## src/rtl/axis_line_source.sv

```systemverilog
// rtl/axis_line_source.sv - AXI-Stream video test-pattern source, one frame per start request.
// Line/frame counters drive four selectable patterns with an optional idle gap between lines.
module axis_line_source #(
    parameter int C_M00_AXIS_TDATA_WIDTH = 32,
    parameter int IMAGE_WIDTH            = 640,
    parameter int IMAGE_HEIGHT           = 480,
    parameter int LINE_GAP               = 4
) (
    input  logic                                  m00_axis_aclk,
    input  logic                                  m00_axis_aresetn,
    input  logic                                  start,
    input  logic [1:0]                            pattern_sel,
    output logic                                  busy,
    output logic                                  frame_done,
    output logic                                  m00_axis_tvalid,
    output logic [C_M00_AXIS_TDATA_WIDTH-1:0]     m00_axis_tdata,
    output logic [C_M00_AXIS_TDATA_WIDTH/8-1:0]   m00_axis_tstrb,
    output logic                                  m00_axis_tlast,
    output logic                                  m00_axis_tuser,
    input  logic                                  m00_axis_tready
);

    localparam int XW = (IMAGE_WIDTH  > 1) ? $clog2(IMAGE_WIDTH)  : 1;
    localparam int YW = (IMAGE_HEIGHT > 1) ? $clog2(IMAGE_HEIGHT) : 1;
    localparam int GW = (LINE_GAP     > 1) ? $clog2(LINE_GAP)     : 1;
    localparam logic [XW-1:0] X_LAST = XW'(IMAGE_WIDTH - 1);
    localparam logic [YW-1:0] Y_LAST = YW'(IMAGE_HEIGHT - 1);
    localparam logic [GW-1:0] G_LAST = (LINE_GAP > 0) ? GW'(LINE_GAP - 1) : '0;

    typedef enum logic [1:0] {S_IDLE, S_SEND, S_GAP} state_t;

    state_t          r_state, w_state_next;
    logic [XW-1:0]   r_x, w_x_next;
    logic [YW-1:0]   r_y, w_y_next;
    logic [GW-1:0]   r_gap, w_gap_next;
    logic [1:0]      r_pat, w_pat_next;
    logic            r_frame_done, w_frame_done_next;

    logic            w_send;
    logic            w_accept;
    logic [15:0]     w_x16, w_y16;
    logic [31:0]     w_pix;

    assign w_send   = (r_state == S_SEND);
    assign w_accept = w_send && m00_axis_tready;
    assign w_x16    = 16'(r_x);
    assign w_y16    = 16'(r_y);

    always_ff @(posedge m00_axis_aclk or negedge m00_axis_aresetn) begin
        if (!m00_axis_aresetn) begin
            r_state      <= S_IDLE;
            r_x          <= '0;
            r_y          <= '0;
            r_gap        <= '0;
            r_pat        <= '0;
            r_frame_done <= 1'b0;
        end else begin
            r_state      <= w_state_next;
            r_x          <= w_x_next;
            r_y          <= w_y_next;
            r_gap        <= w_gap_next;
            r_pat        <= w_pat_next;
            r_frame_done <= w_frame_done_next;
        end
    end

    always_comb begin
        w_state_next      = r_state;
        w_x_next          = r_x;
        w_y_next          = r_y;
        w_gap_next        = r_gap;
        w_pat_next        = r_pat;
        w_frame_done_next = 1'b0;
        case (r_state)
            S_IDLE: begin
                // A start coinciding with the frame_done pulse is deliberately dropped.
                if (start && !r_frame_done) begin
                    w_state_next = S_SEND;
                    w_pat_next   = pattern_sel;
                    w_x_next     = '0;
                    w_y_next     = '0;
                end
            end
            S_SEND: begin
                if (w_accept) begin
                    if (r_x != X_LAST) begin
                        w_x_next = r_x + 1'b1;
                    end else begin
                        w_x_next = '0;
                        if (r_y == Y_LAST) begin
                            w_y_next          = '0;
                            w_state_next      = S_IDLE;
                            w_frame_done_next = 1'b1;
                        end else begin
                            w_y_next = r_y + 1'b1;
                            if (LINE_GAP > 0) begin
                                w_state_next = S_GAP;
                                w_gap_next   = '0;
                            end
                        end
                    end
                end
            end
            S_GAP: begin
                if (r_gap == G_LAST) w_state_next = S_SEND;
                else                 w_gap_next   = r_gap + 1'b1;
            end
            default: w_state_next = S_IDLE;
        endcase
    end

    always_comb begin
        w_pix = '0;
        case (r_pat)
            2'd0:    w_pix = 32'(r_x);
            2'd1:    w_pix = 32'(r_y);
            2'd2:    w_pix = {32{w_x16[3] ^ w_y16[3]}};
            default: w_pix = {w_y16, w_x16};
        endcase
    end

    // Beat outputs decode from registered state only, so they never follow tready.
    assign m00_axis_tvalid = w_send;
    assign m00_axis_tdata  = w_send ? w_pix : '0;
    assign m00_axis_tlast  = w_send && (r_x == X_LAST);
    assign m00_axis_tuser  = w_send && (r_x == '0) && (r_y == '0);
    assign m00_axis_tstrb  = '1;
    assign busy            = (r_state != S_IDLE);
    assign frame_done      = r_frame_done;

endmodule

```

## config.mk

```make
export PLATFORM = ihp-sg13g2
export DESIGN_NAME = axis_line_source
export DESIGN_NICKNAME = d
export VERILOG_FILES = /design/src/rtl/axis_line_source.sv
export SDC_FILE = /design/constraint.sdc
export NUM_CORES = 1
export LEC_CHECK = 0
export BUFFER_PORTS_ARGS = -buffer_cell sg13g2_buf_4
export CAP_MARGIN = 20
export CORE_AREA = 20 20 98 101
export CTS_CLUSTER_SIZE = 4
export DETAILED_ROUTE_END_ITERATION = 6
export DIE_AREA = 0 0 118 121
export GPL_ROUTABILITY_DRIVEN = 0
export MAX_ROUTING_LAYER = Metal4
export PLACE_DENSITY = 0.81
export RECOVER_POWER = 25
export SLEW_MARGIN = 0
export SYNTH_ARGS = -nofsm -noshare
export SYNTH_HDL_FRONTEND = slang
export SYNTH_SLANG_ARGS = --single-unit
```

## constraint.sdc

```tcl
create_clock -name m00_axis_aclk -period 3.9 [get_ports m00_axis_aclk]
set_clock_uncertainty 0.2 [all_clocks]
set_input_delay 0.39 -clock m00_axis_aclk [delete_from_list [all_inputs] [get_ports m00_axis_aclk]]
set_output_delay 0.39 -clock m00_axis_aclk [all_outputs]
set_load 0.03 [all_outputs]
```

==> flow_metrics.env, run 1 <==
export IMPL_drive_gt1_share_pct=20.08
export IMPL_period_share_pct=53.95
export IMPL_dp_hpwl_mm=5.453
export IMPL_ys_ff_latch=26
export IMPL_grt_use_metal4_pct=0
export IMPL_hold_path_class="flop to flop"
export IMPL_clock_fmax_ghz=0.4752
export IMPL_maxSlewViolCount=0
export IMPL_crit_chain="and4_2 > nand4_1 > nor4_2 > buf_4"
export IMPL_cts_tree="done"
export IMPL_nNetsFinal=270
export IMPL_clkLatencyLatePin_ns=0.20
export IMPL_worstSetupStartpoint="r_x[3]$_DFFE_PN0P_"
export IMPL_clk_pin_slew_ns=0.06
export IMPL_die_x_um=118
export IMPL_drt_iter0_drc=128
export IMPL_die_h_um=121
export IMPL_ys_seq_area_share_pct=39.11
export IMPL_worstHoldStart="r_gap[1]$_DFFE_PN0P_"
export IMPL_rsz0062_at_grt="no"
export IMPL_io_buffers=42
export IMPL_dr_pass1_iters=4
export IMPL_antenna_found_initial=0
export IMPL_cellPowerDensity_mw_per_mm2=232.5
export IMPL_grt_pass1_vias=1696
export IMPL_crit_fanout=7
export IMPL_critPathArrivalTime_ns=1.51
export IMPL_wirelength_mm=6.902
export IMPL_nFillCells=305
export IMPL_cts_path_max_buffers=2
export IMPL_setup_violations=0
export IMPL_drv_cap=0
export IMPL_synth_cell_types=32
export IMPL_ys_flop_type="dfrbpq_1"
export IMPL_grt_max_degree=9
export IMPL_grt_use_metal2_pct=17.21
export IMPL_slew_limit_headroom_pct=84.40
export IMPL_cts_setup_buffers=0
export IMPL_cts_htree_levels=2
export IMPL_synth_cells=225
export IMPL_ys_warn_count=1
export IMPL_grtUsageTotal_pct=9.544
export IMPL_final_cell_mix="buf_4 (45), dfrbpq_1 (26), a21oi_1 (21), buf_1 (19), nor2_1 (17)"
export IMPL_setup_tns_ns=0
export IMPL_vias=1730
export IMPL_post_drt_via_cell_ratio=6.553
export IMPL_fp_row_count=20
export IMPL_top_usage_layer="Metal2"
export IMPL_setup_worst_path_start_class="flop"
export IMPL_grt_overflow=0
export IMPL_avgSynthCellArea_um2=14.47
export IMPL_ctsHoldBuffers=0
export IMPL_postLayoutCellArea_mm2=0.003832
export IMPL_timing_rr_start="r_x[3]$_DFFE_PN0P_"
export IMPL_start_util_pct=55.40
export IMPL_outcome="finished clean"
export IMPL_layout_min_cycle_time_ns=2.104
export IMPL_nWellTaps=0
export IMPL_final_common_cell="buf_4"
export IMPL_root_buffer="buf_4"
export IMPL_core_area_mm2=0.005879
export IMPL_n_antenna_cell=0
export IMPL_cp_data_required_time_ns=3.31
export IMPL_peakVddDrop_mv=1.838
export IMPL_post_route_drc_count=0
export IMPL_dpl_instance_area_mm2=0.003763
export IMPL_end_kind="output pin"
export IMPL_die_area_mm2=0.01428
export IMPL_clock_sinks=26
export IMPL_worst_pin_slew_ns=0.3912
export IMPL_cts_resized=0
export IMPL_drv_fanout=0
export IMPL_syn_to_final_growth_pct=17.66
export IMPL_hold_viol_final=0
export IMPL_wire_per_inst_um=26.14
export IMPL_slowest_delay_ns=0.36
export IMPL_slowest_stage="nand4_1"
export IMPL_leakage_nw=150.4
export IMPL_cts_buffers=5
export IMPL_syn_area_mm2=0.003257
export IMPL_grtUsagemetal3_pct=10.91
export IMPL_grt_first_pass_wirelength_mm=10.84
export IMPL_worstSetupPathType="flop to output pin"
export IMPL_antenna_left=0
export IMPL_io_pins=47
==> registers in the layout, summed over array words and instances, names as in the netlist <==
| register | cells |
|---|---|
| r_state | 2 |
| frame_done | 1 |
| r_x | 10 |
| r_y | 9 |
| r_gap | 2 |
| r_pat | 2 |
==> logic make-up after synthesis <==
family / synth area share [%]
multiplexers: 1.672
buffers and inverters: 9.193
AO/OA/AOI/OAI: 18.26
flip-flops: 39.11
XOR/XNOR: 4.457
AND/OR/NAND/NOR: 27.08
other: 0.2229
==> layout make-up <==
type                            instances  area [um2]  share of cell area (%)
Clock buffer                            5       72.58                   1.894
Clock inverter                          2       10.89                  0.2841
Inverter                                9       50.80                   1.326
Multi-Input combinational cell        159        1677                   43.75
Sequential cell                        26        1274                   33.24
Tie cell                                4       29.03                  0.7576
Timing Repair Buffer                   59       718.5                   18.75
==> power breakdown <==
part           internal (mW)  switching (mW)  total, mW
sequential             0.414          0.0323      0.446
combinational          0.124           0.213      0.337
clock                 0.0490          0.0586      0.108
==> metal layers <==
| layer | up-vias | wire, um |
|---|---|---|
| Metal1 | 885 | - |
| Metal2 | 785 | 3410 |
| Metal3 | 60 | 3234 |
| Metal4 | 0 | 257 |
| Metal5 | - | 0 |
==> worst paths after layout <==
kind | to | slack (ns) | depth (start not counted)
setup / recovery | m00_axis_tlast | 1.80 | 4
hold / removal | r_gap[1]$_DFFE_PN0P_ | 0.10 | 2
setup reg to reg | r_y[2]$_DFFE_PN0P_ | 2.23 | 5
hold reg to reg | r_gap[1]$_DFFE_PN0P_ | 0.10 | 2
max in group asynchronous | r_x[6]$_DFFE_PN0P_ | 2.72 | 3
min in group asynchronous | r_gap[1]$_DFFE_PN0P_ | 0.24 | 1
==> synthesized netlist by cell type (2+ instances only) <==
master,number,area share [%]
nor2b_1,5,1.4
mux2_1,3,1.7
nor2_2,2,0.67
nand3b_1,3,1.2
buf_2,4,1.1
and3_1,5,2.0
buf_1,24,5.3
or4_1,4,1.8
nor3_1,7,2.0
a21oi_1,21,5.9
nor4_1,8,2.7
nand2_1,12,2.7
nand2b_1,5,1.4
a221oi_1,2,0.89
a22oi_1,10,3.3
nand3_1,9,2.5
inv_1,8,1.3
nor2_1,17,3.8
nand4_1,7,2.3
xnor2_1,3,1.3
a21o_1,12,4.7
nor4_2,2,1.3
xor2_1,7,3.1
dfrbpq_1,26,39
o21ai_1,11,3.1
and4_2,2,1.0
==> through the flow <==
| step | power [mW] | instances | util, % | hold WS, ns | worst slack [ns] |
|---|---|---|---|---|---|
| 2_1_floorplan | 0.6932 | 228 | - | 0.06908 | 2.096 |
| 3_3_place_gp | 0.7802 | 257 | 64.01 | 0.07938 | 2.066 |
| 3_5_place_dp | 0.7852 | 257 | 64.01 | 0.08809 | 2.035 |
| 4_1_cts | 0.8931 | 264 | 65.43 | 0.1032 | 1.797 |
| 5_1_grt | 0.9349 | 264 | 65.19 | 0.1150 | 1.703 |
| 6_report | 0.8908 | 264 | 65.19 | 0.1022 | 1.796 |
==> worst max-delay path: cells and delay by family, from the launching register on <==
family	cells	cell delay, ns
simple gates	3	0.87
flops	1	0.27
buf+inv	1	0.18
Note: power is estimated with default switching activity, not from simulation.
==> inputs of run 2 (changes only) <==
==> constraint.sdc (replaced) <==
create_clock -name m00_axis_aclk -period 2.2 [get_ports m00_axis_aclk]
set_clock_uncertainty 0.2 [all_clocks]
set_input_delay 0.22 -clock m00_axis_aclk [delete_from_list [all_inputs] [get_ports m00_axis_aclk]]
set_output_delay 0.22 -clock m00_axis_aclk [all_outputs]
set_load 0.03 [all_outputs]
==> flow_metrics.env, run 2 (synthesized netlist as in run 1, its figures left out) <==
export IMPL_crit_chain="nor2b_1 > nand2_1 > nor2_1 > buf_1 > a21o_1 > buf_4"
export IMPL_drt_iter0_drc=129
export IMPL_clock_fmax_ghz=0.5077
export IMPL_dr_pass1_iters=4
export IMPL_hold_path_class="input pin to flop"
export IMPL_clock_sinks=26
export IMPL_grt_max_degree=9
export IMPL_grtUsagemetal3_pct=10.88
export IMPL_setup_tns_ns=0
export IMPL_period_share_pct=89.54
export IMPL_top_register="r_x"
export IMPL_cts_htree_levels=2
export IMPL_wirelength_mm=7.048
export IMPL_io_buffers=42
export IMPL_timing_final_ws_setup_ns=0.2302
export IMPL_outcome="finished clean"
export IMPL_core_area_mm2=0.005879
export IMPL_fp_row_count=20
export IMPL_cts_tree="done"
export IMPL_wire_per_inst_um=26.50
export IMPL_setup_worst_path_start_class="flop"
export IMPL_io_pins=47
export IMPL_root_buffer="buf_4"
export IMPL_pre_cts_ws_ns=0.4869
export IMPL_cts_path_max_buffers=2
export IMPL_grt_first_pass_wirelength_mm=10.91
export IMPL_setup_violations=0
export IMPL_maxSlewViolCount=0
export IMPL_syn_to_final_growth_pct=18.89
export IMPL_cellPowerDensity_mw_per_mm2=408.7
export IMPL_final_common_cell="buf_4"
export IMPL_start_util_pct=55.40
export IMPL_grt_overflow=0
export IMPL_n_antenna_cell=0
export IMPL_slowest_delay_ns=0.29
export IMPL_worstSetupPathType="flop to output pin"
export IMPL_grt_pass1_vias=1721
export IMPL_post_route_drc_count=0
export IMPL_rsz0062_at_grt="no"
export IMPL_hold_ws_ns=0.05915
export IMPL_nWellTaps=0
export IMPL_cp_data_required_time_ns=1.78
export IMPL_slowest_stage="nor2_1"
export IMPL_grt_use_metal2_pct=17.49
export IMPL_slew_limit_headroom_pct=83.22
export IMPL_cts_buffers=5
export IMPL_clk_pin_slew_ns=0.05
export IMPL_grt_use_metal4_pct=0
export IMPL_dp_hpwl_mm=5.405
export IMPL_die_h_um=121
export IMPL_die_x_um=118
export IMPL_antenna_found_initial=0
export IMPL_post_drt_via_cell_ratio=6.643
export IMPL_leakage_nw=149.5
export IMPL_drv_fanout=0
export IMPL_drv_cap=0
export IMPL_reg_top3="r_x: 10 flops, r_y: 9 flops"
export IMPL_nNetsFinal=272
export IMPL_hold_viol_final=0
export IMPL_worst_pin_slew_ns=0.4208
export IMPL_drive_gt1_share_pct=20.30
export IMPL_clkLatencyLatePin_ns=0.20
export IMPL_top_usage_layer="Metal2"
export IMPL_layout_min_cycle_time_ns=1.970
export IMPL_antenna_left=0
export IMPL_grtUsageTotal_pct=9.616
export IMPL_crit_fanout=8
export IMPL_critPathArrivalTime_ns=1.55
export IMPL_cts_resized=0
export IMPL_die_area_mm2=0.01428
export IMPL_final_cell_mix="buf_4 (46), dfrbpq_1 (26), a21oi_1 (21), buf_1 (18), nor2_1 (17)"
export IMPL_final_util_pct=65.86
export IMPL_peakVddDrop_mv=3.439
export IMPL_largest_reg_flops=10
export IMPL_vias=1767
export IMPL_end_kind="output pin"
export IMPL_cts_setup_buffers=0
[run 2: layout make-up]
| type | instances | area, um2 |
|---|---|---|
| tie | 4 | 29.03 |
| timing repair buffer | 61 | 758.4 |
| fill | 304 | 2007 |
| multi-input combinational | 159 | 1677 |
| inverter | 9 | 50.80 |
| sequential | 26 | 1274 |
| clock inverter | 2 | 10.89 |
| clock buffer | 5 | 72.58 |
[run 2: worst paths after layout]
path / from / end / slack [ns] / depth (start not counted)
max in group asynchronous: m00_axis_aresetn / r_x[4]$_DFFE_PN0P_ / 1.18 / 3
max reg2reg: r_x[3]$_DFFE_PN0P_ / r_y[2]$_DFFE_PN0P_ / 0.50 / 5
min: m00_axis_tready / r_x[0]$_DFFE_PN0P_ / 0.06 / 3
min reg2reg: r_gap[1]$_DFFE_PN0P_ / r_gap[1]$_DFFE_PN0P_ / 0.10 / 2
max: r_pat[1]$_DFFE_PN0P_ / m00_axis_tdata[23] / 0.23 / 6
min in group asynchronous: m00_axis_aresetn / r_gap[0]$_DFFE_PN0P_ / 0.15 / 1
[run 2: stage by stage]
stage	cells	power [mW]	area, um2
after global placement	257	1.387	3763
after global routing	266	1.662	3872
after detailed placement	257	1.393	3763
final	266	1.582	3872
after CTS	264	1.583	3847
after floorplan	228	1.229	3279
[run 2: power by group]
part	internal, mW	total, mW	switching, mW
registers	0.734	0.798	0.0645
logic	0.221	0.593	0.372
clock network	0.0869	0.191	0.104
total	1.04	1.58	0.541
[run 2: repair_timing]
item	4_1_cts	5_1_grt
hold buffers	0	2
endpoints found under the hold margin	0	2
endpoints found under the setup margin	0	0
[run 2: worst max-delay path, delay by kind of cell (launching register included)]
family                 cells  cell delay, ns
AO/OA/AOI/OAI              1            0.11
AND/OR/NAND/NOR            3            0.66
buffers and inverters      2            0.34
flip-flops                 1            0.24
[run 2: per-layer routing]
metal / wire (um) / part of all wire (%)
Metal2: 3392 / 48
Metal3: 3353 / 48
Metal4: 301 / 4.3
Metal5: 0 / 0
==> inputs of run 3 (changes only) <==
--- a/config.mk
+++ b/config.mk
@@ -15,6 +15,7 @@
 export MAX_ROUTING_LAYER = Metal4
 export PLACE_DENSITY = 0.81
 export RECOVER_POWER = 25
+export REMOVE_ABC_BUFFERS = 1
 export SLEW_MARGIN = 0
 export SYNTH_ARGS = -nofsm -noshare
 export SYNTH_HDL_FRONTEND = slang
==> constraint.sdc (replaced) <==
create_clock -name m00_axis_aclk -period 2.14 [get_ports m00_axis_aclk]
set_clock_uncertainty 0.2 [all_clocks]
set_input_delay 0.214 -clock m00_axis_aclk [delete_from_list [all_inputs] [get_ports m00_axis_aclk]]
set_output_delay 0.214 -clock m00_axis_aclk [all_outputs]
set_load 0.03 [all_outputs]
==> flow_metrics.env, run 3 (synthesized netlist as in run 1, its figures left out) <==
export IMPL_finalNonFillerCells=267
export IMPL_nWellTaps=0
export IMPL_dpl_instance_area_mm2=0.003763
export IMPL_drv_cap=0
export IMPL_core_area_mm2=0.005879
export IMPL_post_route_drc_count=0
export IMPL_cts_path_max_buffers=2
export IMPL_cellPowerDensity_mw_per_mm2=418.8
export IMPL_drt_metal2_wl_mm=3.421
export IMPL_die_x_um=118
export IMPL_dr_pass1_iters=4
export IMPL_wire_per_inst_um=26.37
export IMPL_postLayoutCellArea_mm2=0.003876
export IMPL_start_util_pct=55.40
export IMPL_slew_limit_headroom_pct=82.41
export IMPL_nNetsFinal=273
export IMPL_setup_violations=0
export IMPL_worst_pin_slew_ns=0.4411
export IMPL_critPathArrivalTime_ns=1.56
export IMPL_hold_viol_final=0
export IMPL_period_share_pct=92.21
export IMPL_io_pins=47
export IMPL_fp_row_count=20
export IMPL_worstSetupPathType="flop to output pin"
export IMPL_cp_data_required_time_ns=1.73
export IMPL_die_area_mm2=0.01428
export IMPL_drt_iter0_drc=127
export IMPL_clock_fmax_ghz=0.5067
export IMPL_peakVddDrop_mv=4.125
export IMPL_vias=1754
export IMPL_grtUsageTotal_pct=9.636
export IMPL_n_antenna_cell=0
export IMPL_slowest_delay_ns=0.29
export IMPL_wirelength_mm=7.041
export IMPL_wl_metal3_mm=3.241
export IMPL_antenna_found_initial=0
export IMPL_outcome="finished clean"
export IMPL_cts_tree="done"
export IMPL_dp_hpwl_mm=5.557
export IMPL_drv_fanout=0
export IMPL_grt_first_pass_wirelength_mm=10.92
export IMPL_wl_metal4_um=378
export IMPL_layout_min_cycle_time_ns=1.973
export IMPL_grt_max_degree=9
export IMPL_hold_path_class="input pin to flop"
export IMPL_clk_pin_slew_ns=0.05
export IMPL_io_buffers=42
export IMPL_setup_worst_path_start_class="flop"
export IMPL_reg_top3="r_x: 10 flops, r_y: 9 flops"
export IMPL_final_util_pct=65.93
export IMPL_maxSlewViolCount=0
export IMPL_largest_reg_flops=10
export IMPL_slowest_stage="nor2_1"
export IMPL_cts_htree_levels=2
export IMPL_top_register="r_x"
export IMPL_leakage_nw=148.7
export IMPL_antenna_left=0
export IMPL_drive_gt1_share_pct=19.10
export IMPL_clkLatencyLatePin_ns=0.20
export IMPL_grt_pass1_vias=1708
export IMPL_syn_to_final_growth_pct=19.00
export IMPL_root_buffer="buf_4"
export IMPL_crit_chain="nor2b_1 > nand2_1 > nor2_1 > buf_1 > a21o_1 > buf_4"
export IMPL_p_total_mw=1.623
export IMPL_final_common_cell="buf_4"
export IMPL_post_drt_via_cell_ratio=6.569
export IMPL_end_kind="output pin"
export IMPL_rsz0062_at_grt="no"
export IMPL_grt_overflow=0
export IMPL_cts_buffers=5
export IMPL_dp_cells=257
export IMPL_clock_sinks=26
export IMPL_final_cell_mix="buf_4 (45), dfrbpq_1 (26), a21oi_1 (21), buf_1 (19), nor2_1 (18)"
export IMPL_die_h_um=121
export IMPL_crit_fanout=8
==> run 3: cell types whose count changed in the layout (fill, tap and decap cells not counted) <==
cell	delta
nor2_1	+1
inv_1	+1
inv_2	-1
dlygate4sd3_1	+1
nor2_2	-1
buf_4	-1
buf_1	+1
==> run 3: report_power, final <==
part           switching, mW  internal (mW)
clock network          0.104         0.0892
registers             0.0640          0.754
logic                  0.386          0.226
total                  0.553           1.07
==> run 3: final timing paths <==
check | start | endpoint | slack (ns) | cells past startpoint
max | r_pat[1]$_DFFE_PN0P_ | m00_axis_tdata[22] | 0.17 | 6
max in group asynchronous | m00_axis_aresetn | r_y[8]$_DFFE_PN0P_ | 0.74 | 4
min in group asynchronous | m00_axis_aresetn | r_gap[1]$_DFFE_PN0P_ | 0.45 | 2
min reg2reg | r_gap[1]$_DFFE_PN0P_ | r_gap[1]$_DFFE_PN0P_ | 0.10 | 2
min | m00_axis_tready | r_x[0]$_DFFE_PN0P_ | 0.04 | 3
max reg2reg | r_x[3]$_DFFE_PN0P_ | r_y[4]$_DFFE_PN0P_ | 0.43 | 5
==> run 3: what timing repair did <==
| item | 4_1_cts | 5_1_grt |
|---|---|---|
| hold buffers | 1 | 2 |
| resized for setup | 0 | 0 |
| endpoints found under the hold margin | 1 | 4 |
| setup buffers | 0 | 0 |
==> run 3: final cells by class <==
type	count	area [um2]
Fill cell	301	2003
Multi-Input combinational cell	159	1673
Sequential cell	26	1274
Timing Repair Buffer	62	767.5
Clock buffer	5	72.58
Inverter	9	48.99
Tie cell	4	29.03
Clock inverter	2	10.89
==> run 3: per-stage QoR <==
step / TNS (ns) / setup slack [ns] / hold WS (ns)
floorplan: -33.03 / -1.884 / 0.06908
global placement: 0 / 0.4674 / 0.08072
detailed placement: 0 / 0.3951 / 0.08879
CTS: 0 / 0.1567 / 0.004154
global route: 0 / 0.01304 / 0.03686
finish: 0 / 0.1666 / 0.04207
==> run 3: critical path: cells and delay by family (launching register included) <==
family          cells  cell delay [ns]
compound gates      1             0.11
buf+inv             2             0.32
flops               1             0.23
simple gates        3             0.70
==> run 3: layer usage <==
metal	vias up	part of all wire, %	GRT usage (%)
Metal1	895	-	-
Metal3	71	46	10.76
Metal4	0	5.4	0.1721
Metal5	-	0	-
Metal2	788	49	17.56
